File: src/rtl/easyaxi_slv.sv
// ---------------------------------------------------------------------------
// easyaxi_slv
//
// Far-end responder for an EASYAXI_MST-style AR channel. Accepted AR requests
// are queued in a small in-order FIFO. A response engine pops one entry at a
// time, waits RSP_DLY cycles and then presents a single-beat R response. The
// read data is derived from the request (araddr + arid), so every beat is
// predictable.
//
// Parameters:
//   DATA_WIDTH  R-channel data width (>= AXI_ADDR_WIDTH)
//   FIFO_DEPTH  outstanding AR entries (power of two, >= 2)
//   RSP_DLY     wait cycles between pop and rvalid (0..255)
//   ADDR_MAX    highest decodable address (decode-error build only)
//
// Ports:
//   clk, rst_n                      clock, asynchronous active-low reset
//   axi_slv_arvalid/arready         AR handshake
//   axi_slv_arid, axi_slv_araddr    AR payload
//   axi_slv_rvalid/rready           R handshake
//   axi_slv_rid, rdata, rresp, rlast  R payload (single beat, rlast always 1)
//
// Build option:
//   EASYAXI_SLV_DECERR_EN  when defined, araddr > ADDR_MAX answers DECERR
//                          (rresp=2'b11, rdata=0). Default build: always OKAY.
//
// ID/address widths come from AXI_ID_WIDTH / AXI_ADDR_WIDTH; defaults are
// supplied here when no project-wide definition is present.
// ---------------------------------------------------------------------------
`ifndef AXI_ID_WIDTH
`define AXI_ID_WIDTH 4
`endif
`ifndef AXI_ADDR_WIDTH
`define AXI_ADDR_WIDTH 16
`endif

module easyaxi_slv #(
    parameter int                         DATA_WIDTH = 32,
    parameter int                         FIFO_DEPTH = 4,
    parameter int                         RSP_DLY    = 2,
    parameter logic [`AXI_ADDR_WIDTH-1:0] ADDR_MAX   = '0
) (
    input  logic                       clk,
    input  logic                       rst_n,
    input  logic                       axi_slv_arvalid,
    output logic                       axi_slv_arready,
    input  logic [`AXI_ID_WIDTH-1:0]   axi_slv_arid,
    input  logic [`AXI_ADDR_WIDTH-1:0] axi_slv_araddr,
    output logic                       axi_slv_rvalid,
    input  logic                       axi_slv_rready,
    output logic [`AXI_ID_WIDTH-1:0]   axi_slv_rid,
    output logic [DATA_WIDTH-1:0]      axi_slv_rdata,
    output logic [1:0]                 axi_slv_rresp,
    output logic                       axi_slv_rlast
);

    localparam int ID_W   = `AXI_ID_WIDTH;
    localparam int ADDR_W = `AXI_ADDR_WIDTH;
    localparam int ENT_W  = ID_W + ADDR_W;
    localparam int PTR_W  = $clog2(FIFO_DEPTH);

    localparam logic [PTR_W:0] FULL_CNT = (PTR_W + 1)'(FIFO_DEPTH);
    localparam logic [7:0]     DLY_LOAD = 8'(RSP_DLY);

`ifdef EASYAXI_SLV_DECERR_EN
    localparam bit DECERR_EN = 1'b1;
`else
    localparam bit DECERR_EN = 1'b0;
`endif

    localparam logic [1:0] RESP_OKAY   = 2'b00;
    localparam logic [1:0] RESP_DECERR = 2'b11;

    typedef enum logic [1:0] {
        ST_IDLE,
        ST_WAIT,
        ST_RESP
    } state_t;

    // -----------------------------------------------------------------------
    // AR FIFO
    // -----------------------------------------------------------------------
    logic [ENT_W-1:0]  fifo_mem [FIFO_DEPTH];
    logic [PTR_W-1:0]  wr_ptr;
    logic [PTR_W-1:0]  rd_ptr;
    logic [PTR_W:0]    count;
    logic              push;
    logic              pop;
    logic [ID_W-1:0]   head_id;
    logic [ADDR_W-1:0] head_addr;

    state_t            state;
    logic [7:0]        dly_cnt;

    // Ready depends only on registered occupancy, never on arvalid.
    assign axi_slv_arready = (count != FULL_CNT);
    assign push            = axi_slv_arvalid & axi_slv_arready;
    // The pop is the engine's IDLE->WAIT transition.
    assign pop             = (state == ST_IDLE) && (count != '0);

    assign {head_id, head_addr} = fifo_mem[rd_ptr];

    // NOTE: the storage array carries no reset; validity is tracked by count
    // and the pointers, so resetting the entries would only add reset fan-out.
    always_ff @(posedge clk) begin
        if (push) begin
            fifo_mem[wr_ptr] <= {axi_slv_arid, axi_slv_araddr};
        end
    end

    // NOTE: sequential state uses non-blocking assignments so every register
    // samples pre-edge values regardless of block ordering.
    always_ff @(posedge clk or negedge rst_n) begin
        if (!rst_n) begin
            wr_ptr <= '0;
            rd_ptr <= '0;
            count  <= '0;
        end else begin
            // Pointers are log2(depth) bits wide, so they wrap naturally.
            if (push) wr_ptr <= wr_ptr + 1'b1;
            if (pop)  rd_ptr <= rd_ptr + 1'b1;
            case ({push, pop})
                2'b10:   count <= count + 1'b1;
                2'b01:   count <= count - 1'b1;
                default: count <= count;
            endcase
        end
    end

    // -----------------------------------------------------------------------
    // Response payload for the FIFO head
    // -----------------------------------------------------------------------
    logic [DATA_WIDTH-1:0] rsp_data;
    logic [1:0]            rsp_resp;

    // NOTE: every output of this block gets a default first so no path can
    // leave it unassigned and infer a latch.
    always_comb begin
        rsp_resp = RESP_OKAY;
        rsp_data = DATA_WIDTH'(head_addr) + DATA_WIDTH'(head_id);
        // Constant-folds away in the default build.
        if (DECERR_EN && (head_addr > ADDR_MAX)) begin
            rsp_resp = RESP_DECERR;
            rsp_data = '0;
        end
    end

    // -----------------------------------------------------------------------
    // Response engine: IDLE -> WAIT (RSP_DLY cycles) -> RESP
    // -----------------------------------------------------------------------
    always_ff @(posedge clk or negedge rst_n) begin
        if (!rst_n) begin
            state          <= ST_IDLE;
            dly_cnt        <= '0;
            axi_slv_rvalid <= 1'b0;
            axi_slv_rlast  <= 1'b0;
            axi_slv_rid    <= '0;
            axi_slv_rdata  <= '0;
            axi_slv_rresp  <= RESP_OKAY;
        end else begin
            case (state)
                ST_IDLE: begin
                    if (pop) begin
                        // Payload is latched here and stays put through RESP.
                        axi_slv_rid   <= head_id;
                        axi_slv_rdata <= rsp_data;
                        axi_slv_rresp <= rsp_resp;
                        dly_cnt       <= DLY_LOAD;
                        state         <= ST_WAIT;
                    end
                end
                ST_WAIT: begin
                    if (dly_cnt == '0) begin
                        axi_slv_rvalid <= 1'b1;
                        axi_slv_rlast  <= 1'b1;
                        state          <= ST_RESP;
                    end else begin
                        dly_cnt <= dly_cnt - 1'b1;
                    end
                end
                ST_RESP: begin
                    if (axi_slv_rready) begin
                        axi_slv_rvalid <= 1'b0;
                        axi_slv_rlast  <= 1'b0;
                        state          <= ST_IDLE;
                    end
                end
                default: begin
                    axi_slv_rvalid <= 1'b0;
                    axi_slv_rlast  <= 1'b0;
                    state          <= ST_IDLE;
                end
            endcase
        end
    end

endmodule

File: config.mk
export PLATFORM = asap7
export DESIGN_NAME = easyaxi_slv
export DESIGN_NICKNAME = d
export VERILOG_FILES = /design/src/rtl/easyaxi_slv.sv
export SDC_FILE = /design/constraint.sdc
export NUM_CORES = 1
export LEC_CHECK = 0
export BUFFER_PORTS_ARGS = -buffer_cell BUFx4_ASAP7_75t_R
export CAP_MARGIN = 10
export CORE_UTILIZATION = 50
export CORNER = WC
export DETAILED_ROUTE_END_ITERATION = 8
export GPL_TIMING_DRIVEN = 0
export PLACE_DENSITY_LB_ADDON = 0.3
export SYNTH_ARGS = -nofsm -noshare
export SYNTH_HDL_FRONTEND = slang
export SYNTH_SLANG_ARGS = --single-unit
File: constraint.sdc
# times in ps, capacitances in fF
create_clock -name clk -period 790 [get_ports clk]
set_input_delay 158 -clock clk [delete_from_list [all_inputs] [get_ports clk]]
set_output_delay 158 -clock clk [all_outputs]
set_load 1 [all_outputs]
File: asap7_excerpts/config.mk
# Some lines of asap7/config.mk
# A value set with ?= is a default, which the design's own settings replace.
export DONT_USE_CELLS          = *x1p*_ASAP7* *xp*_ASAP7*
export DONT_USE_CELLS          += SDF* ICG*
export PLACE_DENSITY ?= 0.60
export MIN_ROUTING_LAYER       ?= M2
export MIN_CLK_ROUTING_LAYER   ?= M4
export MAX_ROUTING_LAYER       ?= M7
File: asap7_excerpts/tech.lef
# Some lines of asap7/lef/asap7_tech_1x_201209.lef
LAYER M2
  TYPE ROUTING ;
  DIRECTION HORIZONTAL ;
  WIDTH 0.018 ;
  PITCH 0.045 0.036 ;
END M2
LAYER M3
  TYPE ROUTING ;
  DIRECTION VERTICAL ;
  PITCH 0.036 ;
  WIDTH 0.018 ;
END M3
LAYER M4
  TYPE ROUTING ;
  DIRECTION HORIZONTAL ;
  PITCH 0.048 ;
  WIDTH 0.024 ;
END M4
LAYER M5
  TYPE ROUTING ;
  DIRECTION VERTICAL ;
  PITCH 0.048 ;
  WIDTH 0.024 ;
END M5
LAYER M6
  TYPE ROUTING ;
  DIRECTION HORIZONTAL ;
  PITCH 0.064 ;
  WIDTH 0.032 ;
END M6
LAYER M7
  TYPE ROUTING ;
  DIRECTION VERTICAL ;
  PITCH 0.064 ;
  WIDTH 0.032 ;
  TYPE ROUTING ;
  DIRECTION VERTICAL ;
END M7
# Some lines of asap7/lef/asap7sc7p5t_28_R_1x_220121a.lef
SITE asap7sc7p5t
  CLASS CORE ;
  SIZE 0.054 BY 0.270 ;
END asap7sc7p5t
File: asap7_excerpts/setRC.tcl
# Some lines of asap7/setRC.tcl
# Resistance in kohm and capacitance in fF, per um of wire. Final timing uses extracted values instead.
set_layer_rc -layer M2 -resistance 4.62311E-02 -capacitance 1.84542E-01
set_layer_rc -layer M3 -resistance 3.63251E-02 -capacitance 1.53955E-01
set_layer_rc -layer M4 -resistance 2.03083E-02 -capacitance 1.89434E-01
set_layer_rc -layer M5 -resistance 1.93005E-02 -capacitance 1.71593E-01
set_layer_rc -layer M6 -resistance 1.18619E-02 -capacitance 1.76146E-01
set_layer_rc -layer M7 -resistance 1.25311E-02 -capacitance 1.47030E-01
set_wire_rc -signal -resistance 3.23151E-02 -capacitance 1.73323E-01
set_wire_rc -clock -resistance 5.13971E-02 -capacitance 1.44549E-01
File: asap7_excerpts/cells.lib
/* Excerpt of the cell library that the flow read, with its values unchanged. It holds, for a
   selection of cell families, the type with the most total area after synthesis of the first run.
   It also covers part of the worst setup path after synthesis of the first run. Some of that path's
   arcs have their delay table, with only the index points near the path's slews and loads. Where
   several tables fit an arc's edges, the slowest sets its delay; tables that set no delay on this
   path are left out. Further tables are examples, with their first few index points only. Units and
   nominal conditions, the same in each file, are given once. Other cells, attributes and tables are
   omitted. */
/* asap7/lib/NLDM/asap7sc7p5t_AO_RVT_SS_nldm_211120.lib.gz */
library (asap7sc7p5t_AO_RVT_SS_nldm_211120) {
  delay_model : table_lookup;
  capacitive_load_unit (1,ff);
  leakage_power_unit : "1pW";
  time_unit : "1ps";
  voltage_unit : "1V";
  input_threshold_pct_fall : 50;
  input_threshold_pct_rise : 50;
  nom_temperature : 100;
  nom_voltage : 0.63;
  output_threshold_pct_fall : 50;
  output_threshold_pct_rise : 50;
  slew_lower_threshold_pct_fall : 10;
  slew_lower_threshold_pct_rise : 10;
  slew_upper_threshold_pct_fall : 90;
  slew_upper_threshold_pct_rise : 90;
  operating_conditions (PVT_0P63V_100C) {
    process : 1;
    temperature : 100;
    voltage : 0.63;
  }
  lu_table_template (delay_template_7x7_x1) {
    variable_1 : input_net_transition;
    variable_2 : total_output_net_capacitance;
  }
  cell (AO21x1_ASAP7_75t_R) {
    area : 0.08748;
    leakage_power () {
      value : 1595.57;
    }
    pin (Y) {
      direction : output;
      function : "(A1 * A2) + (B)";
      max_capacitance : 46.08;
    }
    pin (A1) {
      direction : input;
      capacitance : 0.514506;
    }
    pin (A2) {
      direction : input;
      capacitance : 0.528252;
    }
    pin (B) {
      direction : input;
      capacitance : 0.529141;
    }
  }
  cell (AO31x2_ASAP7_75t_R) {
    area : 0.23328;
    pin (Y) {
      direction : output;
      function : "(A1 * A2 * A3) + (B)";
      max_capacitance : 92.16;
      timing () {
        related_pin : "A2";
        timing_sense : positive_unate;
        timing_type : combinational;
        cell_rise (delay_template_7x7_x1) {
          index_1 ("20, 40");
          index_2 ("1.44, 2.88");
          values ( \
            "34.1562, 39.934", \
            "38.9269, 44.7059" \
          );
        }
      }
    }
    pin (A1) {
      direction : input;
      capacitance : 1.02485;
    }
    pin (A2) {
      direction : input;
      capacitance : 0.952211;
    }
    pin (A3) {
      direction : input;
      capacitance : 0.942882;
    }
    pin (B) {
      direction : input;
      capacitance : 0.85922;
    }
  }
}
/* asap7/lib/NLDM/asap7sc7p5t_INVBUF_RVT_SS_nldm_220122.lib.gz */
library (asap7sc7p5t_INVBUF_RVT_SS_nldm_211120) {
  lu_table_template (delay_template_7x7_x1) {
    variable_1 : input_net_transition;
    variable_2 : total_output_net_capacitance;
  }
  cell (BUFx6f_ASAP7_75t_R) {
    area : 0.1458;
    pin (Y) {
      direction : output;
      function : "A";
      max_capacitance : 184.32;
      timing () {
        related_pin : "A";
        timing_sense : positive_unate;
        timing_type : combinational;
        cell_fall (delay_template_7x7_x1) {
          index_1 ("40, 80, 160");
          index_2 ("2.88, 5.76, 11.52");
          values ( \
            "35.6888, 39.0962, 44.7122", \
            "45.8207, 49.4843, 55.4354", \
            "59.1864, 63.2342, 69.599" \
          );
        }
      }
    }
    pin (A) {
      direction : input;
      capacitance : 1.11924;
    }
  }
  cell (INVx1_ASAP7_75t_R) {
    area : 0.04374;
    pin (Y) {
      direction : output;
      function : "!A";
      max_capacitance : 46.08;
      timing () {
        related_pin : "A";
        timing_sense : negative_unate;
        timing_type : combinational;
        cell_fall (delay_template_7x7_x1) {
          index_1 ("40, 80");
          index_2 ("0.72, 1.44, 2.88, 5.76");
          values ( \
            "17.9629, 23.5335, 31.9242, 45.8725", \
            "24.2246, 32.2549, 44.0278, 61.344" \
          );
        }
      }
    }
    pin (A) {
      direction : input;
      capacitance : 0.578766;
    }
  }
}
/* asap7/lib/NLDM/asap7sc7p5t_OA_RVT_SS_nldm_211120.lib.gz */
library (asap7sc7p5t_OA_RVT_SS_nldm_211120) {
  lu_table_template (delay_template_7x7_x1) {
    variable_1 : input_net_transition;
    variable_2 : total_output_net_capacitance;
  }
  cell (OA211x2_ASAP7_75t_R) {
    area : 0.11664;
    pin (Y) {
      direction : output;
      function : "(A1 * B * C) + (A2 * B * C)";
      max_capacitance : 92.16;
      timing () {
        related_pin : "A2";
        timing_sense : positive_unate;
        timing_type : combinational;
        cell_fall (delay_template_7x7_x1) {
          index_1 ("10, 20, 40, 80");
          index_2 ("2.88, 5.76");
          values ( \
            "56.1222, 65.7965", \
            "58.554, 68.2722", \
            "64.3504, 74.0541", \
            "76.6304, 86.3603" \
          );
        }
      }
    }
    pin (A1) {
      direction : input;
      capacitance : 0.452518;
    }
    pin (A2) {
      direction : input;
      capacitance : 0.481403;
    }
    pin (B) {
      direction : input;
      capacitance : 0.364942;
    }
    pin (C) {
      direction : input;
      capacitance : 0.375156;
    }
  }
}
/* asap7/lib/NLDM/asap7sc7p5t_SEQ_RVT_SS_nldm_220123.lib */
library (asap7sc7p5t_SEQ_RVT_SS_nldm_220123) {
  lu_table_template (delay_template_7x7) {
    variable_1 : input_net_transition;
    variable_2 : total_output_net_capacitance;
  }
  power_lut_template (passive_power_template_7x1) {
    variable_1 : input_transition_time;
  }
  cell (DFFASRHQNx1_ASAP7_75t_R) {
    area : 0.37908;
    pin (QN) {
      direction : output;
      function : "IQN";
      max_capacitance : 46.08;
      timing () {
        related_pin : "CLK";
        timing_sense : non_unate;
        timing_type : rising_edge;
        cell_fall (delay_template_7x7) {
          index_1 ("5, 10");
          index_2 ("0.72, 1.44");
          values ( \
            "80.3453, 89.6984", \
            "82.1774, 91.5516" \
          );
        }
      }
    }
    pin (CLK) {
      direction : input;
      capacitance : 0.433982;
    }
    pin (D) {
      direction : input;
      capacitance : 0.527811;
    }
    pin (RESETN) {
      direction : input;
      capacitance : 0.704025;
    }
    pin (SETN) {
      direction : input;
      capacitance : 1.02641;
    }
    ff (IQN,IQNN) {
      clear : "!SETN";
      clocked_on : "CLK";
      next_state : "!D";
      preset : "!RESETN";
    }
  }
  cell (DFFHQNx1_ASAP7_75t_R) {
    area : 0.2916;
    leakage_power () {
      value : 3148.24;
    }
    pin (QN) {
      direction : output;
      function : "IQN";
      max_capacitance : 46.08;
    }
    pin (CLK) {
      direction : input;
      capacitance : 0.446638;
      internal_power () {
        when : "(!D * !QN)";
        fall_power (passive_power_template_7x1) {
          index_1 ("5, 10, 20");
          values ( \
            "0.451302, 0.449199, 0.445102" \
          );
        }
      }
    }
    pin (D) {
      direction : input;
      capacitance : 0.524726;
    }
    ff (IQN,IQNN) {
      clocked_on : "CLK";
      next_state : "!D";
    }
  }
}
/* asap7/lib/NLDM/asap7sc7p5t_SIMPLE_RVT_SS_nldm_211120.lib.gz */
library (asap7sc7p5t_SIMPLE_RVT_SS_nldm_211120) {
  lu_table_template (delay_template_7x7_x1) {
    variable_1 : input_net_transition;
    variable_2 : total_output_net_capacitance;
  }
  cell (FAx1_ASAP7_75t_R) {
    area : 0.20412;
    pin (CON) {
      direction : output;
      function : "(!A * !B) + (!A * !CI) + (!B * !CI)";
      max_capacitance : 46.08;
      timing () {
        related_pin : "CI";
        timing_sense : negative_unate;
        timing_type : combinational;
        when : "(!A * B)";
        cell_rise (delay_template_7x7_x1) {
          index_1 ("10, 20");
          index_2 ("0.72, 1.44, 2.88");
          values ( \
            "29.31, 38.8267, 57.3897", \
            "32.0129, 41.5366, 60.1928" \
          );
        }
      }
    }
    pin (SN) {
      direction : output;
      function : "(A * B * !CI) + (A * !B * CI) + (!A * B * CI) + (!A * !B * !CI)";
      max_capacitance : 46.08;
    }
    pin (A) {
      direction : input;
      capacitance : 1.68142;
    }
    pin (B) {
      direction : input;
      capacitance : 1.83977;
    }
    pin (CI) {
      direction : input;
      capacitance : 1.3961;
    }
  }
  cell (NOR2x1_ASAP7_75t_R) {
    area : 0.08748;
    leakage_power () {
      value : 1352.53;
    }
    pin (Y) {
      direction : output;
      function : "(!A * !B)";
      max_capacitance : 46.08;
    }
    pin (A) {
      direction : input;
      capacitance : 0.940205;
    }
    pin (B) {
      direction : input;
      capacitance : 0.955654;
    }
  }
}
# Yosys cells after proc, flatten, opt, wreduce, memory -nomap -nowiden
# Memories as Yosys holds them, arrays and structs flattened.
# Cells that the tools add are included.
op_classes:
  add_sub_neg: 6
  n_eq_ne: 9
  n_reduce_logical: 10
  muxes: 13
  bitwise: 2
ops:
  columns: ["op", "n"]
  rows:
  - ["adder 16 x 4 -> 17 bit", 1]
  - ["2-to-1 mux 8 bit", 2]
  - ["case mux 8 bit (2 select lines)", 1]
  - ["AND reduction 3 bit", 3]
  - ["logical NOT 8 bit", 1]
  - ["inequality test 2 bit (second input constant)", 4]
  - ["subtractor 8 x 1 -> 8 bit (second input constant)", 1]
  - ["2-to-1 mux 2 bit", 3]
  - ["case mux 2 bit (3 select lines)", 1]
  - ["case mux 3 bit (2 select lines)", 1]
  - ["adder 2 x 1 -> 2 bit (second input constant)", 2]
  - ["equality test 2 x 1 -> 1 bit (second input constant)", 2]
  - ["equality test 2 bit (second input constant)", 2]
  - ["2-to-1 mux 1 bit", 4]
  - ["nonzero test 2 bit", 2]
  - ["adder 3 x 1 -> 3 bit (second input constant)", 1]
  - ["inequality test 3 bit (second input constant)", 1]
  - ["case mux 1 bit (3 select lines)", 1]
  - ["nonzero test 3 bit", 1]
  - ["subtractor 3 x 1 -> 3 bit (second input constant)", 1]
  - ["logical NOT 2 bit", 1]
  - ["AND reduction 2 bit", 1]
  - ["AND 1 bit", 1]
  - ["logical AND 1 bit", 1]
  - ["inverter 1 bit", 1]
totals:
  mem_bits_rw: 80
  output_inout_bits: 41
  input_bits: 24
  mem_count: 1
  register_bits: 54
memory_table:
  columns: ["memory", "words", "word_bits", "rd", "rd_clocked_by_memory_dff", "wr", "line", "rtl"]
  rows:
  - ["fifo_mem", 4, 20, 1, 0, 1, "83", "logic [ENT_W-1:0] fifo_mem [FIFO_DEPTH];"]

# Logic depth before layout (Yosys ltp)
# Gate-level depths: netlist of the first run.
logic_depth:
  depth_word: 4
  depth_mapped: 13
  ltp_nobuf: 9

# Worst setup path after synthesis of the first run
# No wires, ideal clock.
synth_timing:
  path_type: "reg2reg"
  start: "register rd_ptr[0]"
  end: "register axi_slv_rdata[13]"
  setup_slack_ps: 182.4
  setup_time_ps: 34.5
  synth_period_minus_slack_ps: 607.6
  stages_incl_launch_ff: 13
  arrival_time_ps: 573.1
  required_time_ps: 755.5
  path_buffers: 4
  cell_sequence: "DFFASRHQNx1 BUFx6f BUFx2 OA211x2 OA22x2 BUFx2 FAx1 INVx1 OA221x2 OA211x2 BUFx12f NAND2x1 AO31x2"
synth_via:
  elab_chain_cells: 2
synth_lines:
  columns: ["item", "line", "rtl"]
  rows:
  - ["start, declared", "85", "logic [PTR_W-1:0] rd_ptr;"]
  - ["start signal, assigned", "121", "if (pop) rd_ptr <= rd_ptr + 1'b1;"]
  - ["memory read (4 x 20 bit)", null, null]
  - ["adder 16 x 4 -> 17 bit", "140", "rsp_data = DATA_WIDTH'(head_addr) + DATA_WIDTH'(head_id);"]
  - ["end signal, assigned", "166", "axi_slv_rdata <= rsp_data;"]
  - ["end, declared", "52", "output logic [DATA_WIDTH-1:0] axi_slv_rdata,"]
# Every way passes these cells.
# A chain may end at the register's enable or synchronous reset.

# Worst setup path after layout of the first run
layout_timing:
  start: "register rd_ptr[1]"
  end: "register axi_slv_rdata[13]"
# Same word-level chain as after synthesis.

# Use of the excerpt's cells after synthesis of the first run
synth_cells_by_type:
  columns: ["lib_cell", "n", "total_area_um2"]
  rows:
  - ["DFFHQNx1", 80, 23.328]
  - ["DFFASRHQNx1", 39, 14.784]
  - ["AO21x1", 109, 9.535]
  - ["NOR2x1", 103, 9.010]
  - ["OA211x2", 30, 3.499]
  - ["INVx1", 62, 2.712]
  - ["AO31x2", 5, 1.166]
  - ["FAx1", 1, 0.204]
  - ["BUFx6f", 1, 0.146]
  - ["types not in the excerpt (28)", 219, 21.768]
  - ["all cells", 649, 86.153]

# Cell delays on the worst setup path before layout of the first run
# No wires, ideal clock.
synth_launch:
  path_type: "reg2reg"
  launch_clk_at_ps: 0.0
synth_arcs:
  columns: ["lib_cell", "pins", "edge_in_out", "input_transition_ps", "fanout", "load_cap_fF", "cell_delay_ps"]
  rows:
  - ["DFFASRHQNx1", "CLK->QN", "rise->fall", 0.0, 1, 1.12, 83.7]
  - ["BUFx6f", "A->Y", "fall->fall", 40.5, 6, 5.62, 39.0]
  - ["BUFx2", "A->Y", "fall->fall", 17.4, 10, 4.99, 42.4]
  - ["OA211x2", "A1->Y", "fall->fall", 31.8, 2, 1.50, 55.2]
  - ["OA22x2", "A2->Y", "fall->fall", 24.8, 1, 0.51, 39.6]
  - ["BUFx2", "A->Y", "fall->fall", 14.2, 2, 2.28, 33.5]
  - ["FAx1", "CI->CON", "fall->rise", 19.0, 1, 0.58, 29.9]
  - ["INVx1", "A->Y", "rise->fall", 51.4, 2, 1.74, 28.0]
  - ["OA221x2", "B2->Y", "fall->fall", 29.6, 3, 1.98, 57.7]
  - ["OA211x2", "A2->Y", "fall->fall", 24.3, 5, 4.64, 65.7]
  - ["BUFx12f", "A->Y", "fall->fall", 40.3, 10, 9.09, 38.0]
  - ["NAND2x1", "A->Y", "fall->rise", 16.4, 2, 1.77, 26.0]
  - ["AO31x2", "A2->Y", "rise->rise", 36.1, 1, 0.53, 34.3]
synth_path_end:
  arrival_time_ps: 573.1
  required_time_ps: 755.5
  setup_slack_ps: 182.4

==> impl_metrics.env, run 1 <==
export IMPL_grt_pass1_wl_um=2680
export IMPL_synthCells=649
export IMPL_drtAntennaViolNets=0
export IMPL_outcome="complete, no violations"
export IMPL_drv_slew=0
export IMPL_synth_compound_area_frac=0.221
export IMPL_design_core_area_um2=169
export IMPL_drt_iter0_markers=116
export IMPL_fin_crit_sh=0.834
export IMPL_clock_sinks=119
export IMPL_clkLatencyLatePin_ps=124
export IMPL_yosysWarnings=1
export IMPL_setup_violations=0
export IMPL_critPathMaxFanout=10
export IMPL_synth_cell_types=37
export IMPL_fp_row_count=48
export IMPL_hold_path_class="in2async"
export IMPL_p_total_w=0.000964
export IMPL_routed_wl_um=1680
export IMPL_syn_area_um2=86.2
export IMPL_cts_repair_resized=0
export IMPL_relSlewSlack=0.571
export IMPL_design_area_um2=102
export IMPL_p_per_area_mw_per_mm2=9480
export IMPL_cts_tree="done"
export IMPL_regArea_um2=38.1
export IMPL_cts_root_buf="BUFx4"
export IMPL_vias=5801
export IMPL_ir_drop_mv=2.78
export IMPL_syn_mean_instance_area_um2=0.133
export IMPL_hpwl_um=1230
export IMPL_area_growth_pct=18.0
export IMPL_cp_start_kind="flip-flop"
export IMPL_cts_hold_buf=0
export IMPL_drive_gt1_frac=0.311
export IMPL_synthArstFlopShare=0.328
export IMPL_r2r_cells=12
export IMPL_tightest_slew_ps=137
export IMPL_hold_violations=0
export IMPL_cts_made_buffers=17
export IMPL_die_w_um=15.1
export IMPL_maxCapViolCount=0
export IMPL_die_area_um2=229
export IMPL_start_util=0.509
export IMPL_fin_skew_ps=7.86
export IMPL_clk_pin_slew_ps=21
export IMPL_vias_per_cell=6.61
export IMPL_path_class="reg2reg"
export IMPL_p_leak_nw=1090
export IMPL_antennaDiodeCount=0
export IMPL_layout_common_cells="AO21x1 (109), NOR2x1 (103), DFFHQNx1 (80)"
export IMPL_synthFlopType="DFFHQNx1"
export IMPL_routedWlPerCell_um=1.91
export IMPL_required_ps=880
export IMPL_dieHeight_um=15.1
export IMPL_cts_max_level=4
export IMPL_dpl_cell_area_um2=96.1
export IMPL_fin_crit_ps=659
export IMPL_fin_setup_tns_ps=0
export IMPL_drc=0
export IMPL_dpl_worst_slack_ps=143
export IMPL_grt_pass1_vias=5498
export IMPL_grt_start_max_net_pins=40
export IMPL_gp_congestion=0.555
export IMPL_crit_path_end_kind="flip-flop"
export IMPL_synth_simple_gate_area_share=0.215
export IMPL_track_usage=0.0927
export IMPL_final_common_cell="AO21x1"
export IMPL_io_pins=65
export IMPL_synth_xor_area_share=0.0261
export IMPL_setup_ws_ps=131
export IMPL_critPathArrivalTime_ps=748
export IMPL_clockBufferDepth=2
export IMPL_n_fill_cell=911
export IMPL_ys_ff_latch=119
export IMPL_io_buffers=47
export IMPL_rsz0062_at_grt="no"
export IMPL_ys_seq_area_frac=0.442
export IMPL_fin_util=0.600
export IMPL_multi_input_area_um2=40.3
export IMPL_fmax_ghz=1.52
export IMPL_grt_overflow=0
export IMPL_nets=794
export IMPL_synth_adder_area_share=0.00542
export IMPL_synth_comb_area_leader="compound AO/OA/AOI/OAI gates"
export IMPL_firstDrtPassIters=3
export IMPL_cts_setup_buffers=0
## worst paths after layout
path / slack (ps) / from / end
worst max-delay path: 131 / rd_ptr[1]$_DFFE_PN0P_ / axi_slv_rdata[13]$_DFFE_PN0P_
min in group clk: 82 / axi_slv_araddr[12] / fifo_mem[1][12]$_DFFE_PP_
worst min register to register: 98 / dly_cnt[7]$_DFFE_PN0P_ / dly_cnt[7]$_DFFE_PN0P_
max in group asynchronous: 682 / rst_n / axi_slv_rdata[12]$_DFFE_PN0P_
worst max register to register: 131 / rd_ptr[1]$_DFFE_PN0P_ / axi_slv_rdata[13]$_DFFE_PN0P_
worst min-delay path: 62 / rst_n / axi_slv_rlast$_DFFE_PN0P_
## registers in the layout, summed over array words and instances (netlist names)
name           flops
state              2
axi_slv_rid        4
count              3
rd_ptr             2
wr_ptr             2
axi_slv_rdata     17
axi_slv_rlast      1
fifo_mem          80
dly_cnt            8
## report_power, final
group,internal [W],switching (W),total (W)
Clock,0.000103,0.0000604,0.000164
Sequential,0.000264,0.0000523,0.000317
Combinational,0.000261,0.000222,0.000484
Total,0.000628,0.000335,0.000964
## metal layers
layer	share of wire	routed length (um)	track usage	vias up
M1	-	-	-	2288
M2	0.38	645	0.205	3144
M3	0.49	827	0.188	311
M4	0.092	155	0.0319	56
M5	0.028	47	0.0265	2
M6	0	0	0	0
M7	0	0	0	-
## Yosys cell counts (2+ instances only)
library cell / n / share of area
AND2x2: 5 / 0.0051
AND3x1: 13 / 0.013
AND4x1: 7 / 0.0083
AND5x1: 2 / 0.0027
AO21x1: 109 / 0.11
AO31x2: 5 / 0.014
AOI21x1: 3 / 0.0041
AOI221x1: 3 / 0.0071
BUFx12f: 2 / 0.0061
BUFx2: 53 / 0.045
BUFx3: 3 / 0.0030
DFFASRHQNx1: 39 / 0.17
DFFHQNx1: 80 / 0.27
INVx1: 62 / 0.031
MAJx2: 2 / 0.0030
NAND2x1: 40 / 0.041
NAND3x1: 2 / 0.0037
NOR2x1: 103 / 0.10
OA211x2: 30 / 0.041
OA21x2: 13 / 0.015
OA22x2: 2 / 0.0034
OAI21x1: 14 / 0.019
OR2x2: 29 / 0.029
OR3x1: 3 / 0.0030
XNOR2x2: 12 / 0.022
XOR2x2: 2 / 0.0037
## layout make-up
cell class                      instances  area share
Timing Repair Buffer                   47      0.0472
Sequential cell                       119       0.375
Multi-Input combinational cell        405       0.396
Clock inverter                          8     0.00674
Buffer                                 60      0.0483
Tie cell                               56      0.0241
Tap cell                               96      0.0275
Clock buffer                           24      0.0475
Inverter                               63      0.0274
## stage by stage
step / cells / hold slack, ps
6_report: 878 / 61.9
5_1_grt: 878 / 55.6
4_1_cts: 878 / 62.6
3_5_place_dp: 846 / 95.6
3_3_place_gp: 846 / 95.5
2_1_floorplan: 703 / 90.7
## cell families after synthesis
| logic type | Yosys count |
|---|---|
| compound gates | 182 |
| xor+xnor | 14 |
| fa+ha+maj | 3 |
| buf+inv | 123 |
| flops | 119 |
| other cells | 2 |
| simple gates | 206 |
## worst max-delay path, cell delays in order, from the launching register on
cell and delay [ps]:
DFFASRHQNx1 101, INVx1 25, BUFx2 48, OA211x2 65, AO21x1 38, BUFx2 39
FAx1 37, INVx1 31, OA221x2 63, OA211x2 69, BUFx12f 39, NAND2x1 28
AO31x2 36
No activity file was read; power rests on OpenSTA's default activity.
==> inputs of run 2 (changes only) <==
clock period = 580 ps   (was 790 ps; I/O delays follow)
==> run 2 against run 1 <==
Compared with the run above: the flow now finishes with violations (negative setup slack); count of clock-buffer cells in the layout decreased by 2; critical path depth is 1 lower; via count grew 0.22%; cell count increased by 1.4%; clock skew fell by 0.078 ps; register-to-register slack lost 150 ps; clock power is 47% higher; sequential power up 36%; fmax is 9.2% higher; global-route usage is 0.12 points higher; routed wire length up 1.6%; power increased by 42%; largest cell class unchanged.
==> impl_metrics.env, run 2 (synthesis gave the netlist of run 1 again) <==
export IMPL_final_common_cell="AO21x1"
export IMPL_drive_gt1_frac=0.336
export IMPL_p_per_area_mw_per_mm2=13100
export IMPL_largest_register_ffs=80
export IMPL_maxCapViolCount=0
export IMPL_vias=5814
export IMPL_outcome="complete, but fails checks"
export IMPL_nets=806
export IMPL_clock_sinks=119
export IMPL_ir_drop_mv=3.54
export IMPL_io_buffers=47
export IMPL_tightest_slew_ps=144
export IMPL_setup_violations=11
export IMPL_layout_common_cells="AO21x1 (104), NOR2x1 (103), DFFHQNx1 (80)"
export IMPL_io_pins=65
export IMPL_rsz0062_at_grt="yes"
export IMPL_routed_wl_um=1700
export IMPL_regArea_um2=38.1
export IMPL_antennaDiodeCount=0
export IMPL_design_core_area_um2=169
export IMPL_die_area_um2=229
export IMPL_relSlewSlack=0.549
export IMPL_reg_top3="fifo_mem x80, axi_slv_rdata x17, dly_cnt x8"
export IMPL_fmax_ghz=1.66
export IMPL_hold_path_class="in2async"
export IMPL_firstDrtPassIters=4
export IMPL_cts_made_buffers=17
export IMPL_cts_max_level=4
export IMPL_use_m4=0.0253
export IMPL_n_fill_cell=870
export IMPL_area_growth_pct=21.1
export IMPL_fp_row_count=48
export IMPL_reg2reg_slack_ps=-23
export IMPL_dieHeight_um=15.1
export IMPL_largest_register="fifo_mem"
export IMPL_cts_root_buf="BUFx4"
export IMPL_grt_start_max_net_pins=40
export IMPL_hold_violations=0
export IMPL_drt_iter0_markers=130
export IMPL_clkLatencyLatePin_ps=123
export IMPL_fin_crit_ps=603
export IMPL_violations="negative setup slack"
export IMPL_drc=0
export IMPL_fin_crit_sh=1.04
export IMPL_clk_pin_slew_ps=23
export IMPL_gp_congestion=0.548
export IMPL_setup_ws_ps=-22.9
export IMPL_grt_pass1_vias=5557
export IMPL_crit_path_end_kind="flip-flop"
export IMPL_routedWlPerCell_um=1.91
export IMPL_drv_slew=0
export IMPL_critPathArrivalTime_ps=689
export IMPL_cts_hold_buf=0
export IMPL_path_class="reg2reg"
export IMPL_fin_setup_tns_ps=-181
export IMPL_cp_start_kind="flip-flop"
export IMPL_grt_overflow=0
export IMPL_top_usage_layer="M2"
export IMPL_required_ps=666
export IMPL_start_util=0.509
export IMPL_p_leak_nw=1150
export IMPL_multi_input_area_um2=40.7
export IMPL_track_usage=0.0938
export IMPL_clockBufferDepth=2
export IMPL_drtAntennaViolNets=0
export IMPL_vias_per_cell=6.53
export IMPL_hpwl_um=1210
export IMPL_cts_tree="done"
export IMPL_die_w_um=15.1
export IMPL_m3_usage=0.190
export IMPL_fin_util=0.616
export IMPL_grt_pass1_wl_um=2700
export IMPL_critPathMaxFanout=6
export IMPL_fin_skew_ps=7.78
export IMPL_m2_usage=0.213
==> run 2: cell count changes in the layout (fill, tap and decap cells not counted), sizes merged <==
cell,previous run,this run
BUF,131,141
INV,71,73
==> run 2: report_power, final <==
group / internal, W / switching (W)
Combinational: 0.000380 / 0.000315
Clock: 0.000154 / 0.0000868
Sequential: 0.000359 / 0.0000724
==> run 2: area by class of cell <==
cell class / count / area share
Clock inverter: 10 / 0.00894
Tap cell: 96 / 0.0268
Clock buffer: 22 / 0.0488
Sequential cell: 119 / 0.365
Tie cell: 56 / 0.0235
Multi-Input combinational cell: 405 / 0.390
Inverter: 63 / 0.0271
Buffer: 57 / 0.0516
Timing Repair Buffer: 62 / 0.0581
==> run 2: path summary, 6_finish.rpt <==
| kind | end | startpoint | cells after the start |
|---|---|---|---|
| max | axi_slv_rdata[15]$_DFFE_PN0P_ | rd_ptr[1]$_DFFE_PN0P_ | 11 |
| max in group asynchronous | axi_slv_rdata[12]$_DFFE_PN0P_ | rst_n | 1 |
| min in group clk | fifo_mem[1][4]$_DFFE_PP_ | axi_slv_araddr[4] | 2 |
| min reg2reg | dly_cnt[7]$_DFFE_PN0P_ | dly_cnt[7]$_DFFE_PN0P_ | 1 |
| min | state[1]$_DFFE_PN0P_ | rst_n | 1 |
| max reg2reg | axi_slv_rdata[15]$_DFFE_PN0P_ | rd_ptr[1]$_DFFE_PN0P_ | 11 |
==> run 2: what timing repair did <==
action,CTS,global route
setup buffers,14,0
resized for setup,23,1
setup endpoints to repair,12,12
pin swaps,13,5
cloned,1,0
==> run 2: through the flow <==
step / setup WS [ps] / total power [W] / area [um^2] / hold WS, ps / instances
5_1_grt: -36.3 / 0.00142 / 104 / 13.7 / 890
2_1_floorplan: -11.5 / 0.000994 / 89.0 / 87.8 / 703
3_5_place_dp: -54.5 / 0.00110 / 96.6 / 98.2 / 846
6_report: -22.9 / 0.00137 / 104 / 18.5 / 890
3_3_place_gp: -57.0 / 0.00109 / 96.6 / 95.6 / 846
4_1_cts: -16.8 / 0.00137 / 104 / 19.1 / 890
==> run 2: worst max-delay path, cell delays in order, from the launching register on <==
cell	delay [ps]
DFFASRHQNx1	115
INVx2	29
BUFx6f	34
OA211x2	57
OA22x2	49
FAx1	36
INVx1	28
OA221x2	56
OA211x2	66
BUFx3	39
AND4x1	29
AOI221x1	25
==> run 2: per-layer routing <==
layer | vias up | wire length (um)
M1 | 2312 | -
M2 | 3148 | 656
M3 | 301 | 845
M4 | 53 | 151
M5 | 0 | 47
M6 | 0 | 0
M7 | - | 0
==> inputs of run 3 (changes only) <==
CORE_UTILIZATION = 35   (was 50)
clock period = 640 ps   (was 580 ps; I/O delays follow)
==> run 3 against run 2 <==
Compared with the run above: register-to-register slack improved by 29 ps; worst hold slack gained 11 ps; first-iteration DRC count down 43%; worst setup slack better by 29 ps; utilization down 19 points; die area increased by 37%; critical endpoint is now axi_slv_rdata[13]$_DFFE_PN0P_; count of clock-buffer cells in the layout rose by 3; non-clock buffer count down 7; sequential cell count is the same; via count fell by 1.0%; the flow now finishes without violations; clock power is 10% lower; fmax down 4.9%.
==> impl_metrics.env, run 3 (synthesis gave the netlist of run 1 again) <==
export IMPL_tightest_slew_ps=145
export IMPL_hold_violations=0
export IMPL_wl_m3_um=808
export IMPL_path_buf_inv=5
export IMPL_fin_setup_tns_ps=0
export IMPL_setup_violations=0
export IMPL_area_growth_pct=20.4
export IMPL_power_net_switching_w=0.000416
export IMPL_crit_path_start="rd_ptr[0]$_DFFE_PN0P_"
export IMPL_nets=799
export IMPL_vias=5753
export IMPL_cts_tree="done"
export IMPL_largest_register="fifo_mem"
export IMPL_drtAntennaViolNets=0
export IMPL_crit_chain="BUFx6f, BUFx12f, NAND2x1, OA211x2, OA22x2, BUFx2, FAx1, INVx1, OA221x2, OA211x2, BUFx12f, NAND2x1, AO31x2"
export IMPL_io_pins=65
export IMPL_design_core_area_um2=241
export IMPL_die_area_um2=313
export IMPL_clkPwrFrac=0.177
export IMPL_critPathSlowestCell="DFFASRHQNx1"
export IMPL_fin_util=0.431
export IMPL_routedWlPerCell_um=1.94
export IMPL_cts_root_buf="BUFx4"
export IMPL_fin_skew_ps=8.70
export IMPL_critPathMaxFanout=10
export IMPL_cp_top_family="compound AO/OA/AOI/OAI gates"
export IMPL_gp_congestion=0.542
export IMPL_clkLatencyLatePin_ps=123
export IMPL_setup_ws_ps=5.76
export IMPL_crit_path_end_kind="flip-flop"
export IMPL_grt_start_max_net_pins=40
export IMPL_p_seq_frac=0.319
export IMPL_antennaDiodeCount=0
export IMPL_drc=0
export IMPL_n_fill_cell=1240
export IMPL_start_util=0.357
export IMPL_fmax_ghz=1.58
export IMPL_ir_drop_mv=3.60
export IMPL_drive_gt1_frac=0.316
export IMPL_r2r_start="rd_ptr[0]$_DFFE_PN0P_"
export IMPL_hpwl_um=1220
export IMPL_maxCapViolCount=0
export IMPL_hold_path_class="in2async"
export IMPL_fin_crit_sh=0.991
export IMPL_p_per_area_mw_per_mm2=11800
export IMPL_critPathArrivalTime_ps=722
export IMPL_cts_made_buffers=17
export IMPL_die_w_um=17.7
export IMPL_clk_pin_slew_ps=21
export IMPL_grt_pass1_wl_um=2740
export IMPL_dpl_worst_slack_ps=-14.3
export IMPL_largest_register_ffs=80
export IMPL_cts_max_level=4
export IMPL_routedLengthm2_um=779
export IMPL_fp_row_count=57
export IMPL_path_class="reg2reg"
export IMPL_relSlewSlack=0.546
export IMPL_clock_sinks=119
export IMPL_layout_common_cells="AO21x1 (109), NOR2x1 (103), DFFHQNx1 (80)"
export IMPL_drt_iter0_markers=74
export IMPL_p_int_w=0.000803
export IMPL_dieHeight_um=17.7
export IMPL_reg_top3="fifo_mem x80, axi_slv_rdata x17, dly_cnt x8"
export IMPL_fin_crit_ps=634
export IMPL_p_leak_nw=1130
export IMPL_grt_overflow=0
export IMPL_routed_wl_m4_um=116
export IMPL_routed_wl_um=1740
export IMPL_slowest_delay_ps=88
export IMPL_outcome="complete, no violations"
export IMPL_io_buffers=47
export IMPL_drv_slew=0
export IMPL_vias_per_cell=6.39
export IMPL_firstDrtPassIters=3
export IMPL_final_common_cell="AO21x1"
export IMPL_required_ps=728
export IMPL_rsz0062_at_grt="yes"
export IMPL_grt_pass1_vias=5366
export IMPL_track_usage=0.0688
export IMPL_p_sw_frac=0.341
export IMPL_cp_start_kind="flip-flop"
export IMPL_clockBufferDepth=2
export IMPL_combPwrFrac=0.503
run 3: path summary, 6_finish.rpt:
path	to	slack, ps	depth (start not counted)
min reg2reg	axi_slv_rdata[14]$_DFFE_PN0P_	98	1
max reg2reg	axi_slv_rdata[13]$_DFFE_PN0P_	6	13
min	dly_cnt[6]$_DFFE_PN0P_	30	1
max in group asynchronous	count[2]$_DFFE_PN0P_	559	1
min in group clk	fifo_mem[3][3]$_DFFE_PP_	52	2
max	axi_slv_rdata[13]$_DFFE_PN0P_	6	13
run 3: routing by layer:
metal,GRT usage,part of all wire
M7,0,0
M5,0.0186,0.022
M4,0.0182,0.067
M2,0.174,0.45
M6,0,0
M3,0.127,0.46
run 3: stage by stage:
step	instance area [um^2]	hold WS, ps	std cells	power [W]
6_report	104	30.0	900	0.00122
3_3_place_gp	96.6	96.0	864	0.000989
4_1_cts	103	34.0	897	0.00121
5_1_grt	104	29.5	900	0.00127
2_1_floorplan	88.5	90.7	703	0.000893
3_5_place_dp	96.6	95.5	864	0.000992
run 3: what timing repair did:
item | 4_1_cts | 5_1_grt
setup buffers | 2 | 3
resized for setup | 4 | 15
hold buffers | 0 | 0
endpoints found under the setup margin | 6 | 8
pin swaps | 1 | 1
run 3: cell type report:
class / count / area, um^2 / share of cell area
Clock inverter: 6 / 0.744 / 0.00717
Buffer: 60 / 5.57 / 0.0537
Sequential cell: 119 / 38.1 / 0.367
Inverter: 63 / 2.80 / 0.0270
Timing Repair Buffer: 52 / 5.16 / 0.0497
Multi-Input combinational cell: 405 / 40.3 / 0.388
Tap cell: 114 / 3.32 / 0.0320
Tie cell: 56 / 2.45 / 0.0236
Clock buffer: 25 / 5.35 / 0.0516
run 3: worst reg2reg max path, stage by stage, from the launching register on:
cell and delay [ps]:
DFFASRHQNx1 88, BUFx6f 41, BUFx12f 36, NAND2x1 15, OA211x2 60, OA22x2 40, BUFx2 34, FAx1 31
INVx1 27, OA221x2 60, OA211x2 65, BUFx12f 38, NAND2x1 29, AO31x2 36
run 3: power groups by stage:
stage | logic (W) | clock network (W) | registers (W)
2_1_floorplan | 0.000505 | 0 | 0.000388
3_3_place_gp | 0.000594 | 0 | 0.000395
3_5_place_dp | 0.000597 | 0 | 0.000395
4_1_cts | 0.000603 | 0.000219 | 0.000390
5_1_grt | 0.000647 | 0.000225 | 0.000396
6_report | 0.000614 | 0.000217 | 0.000390
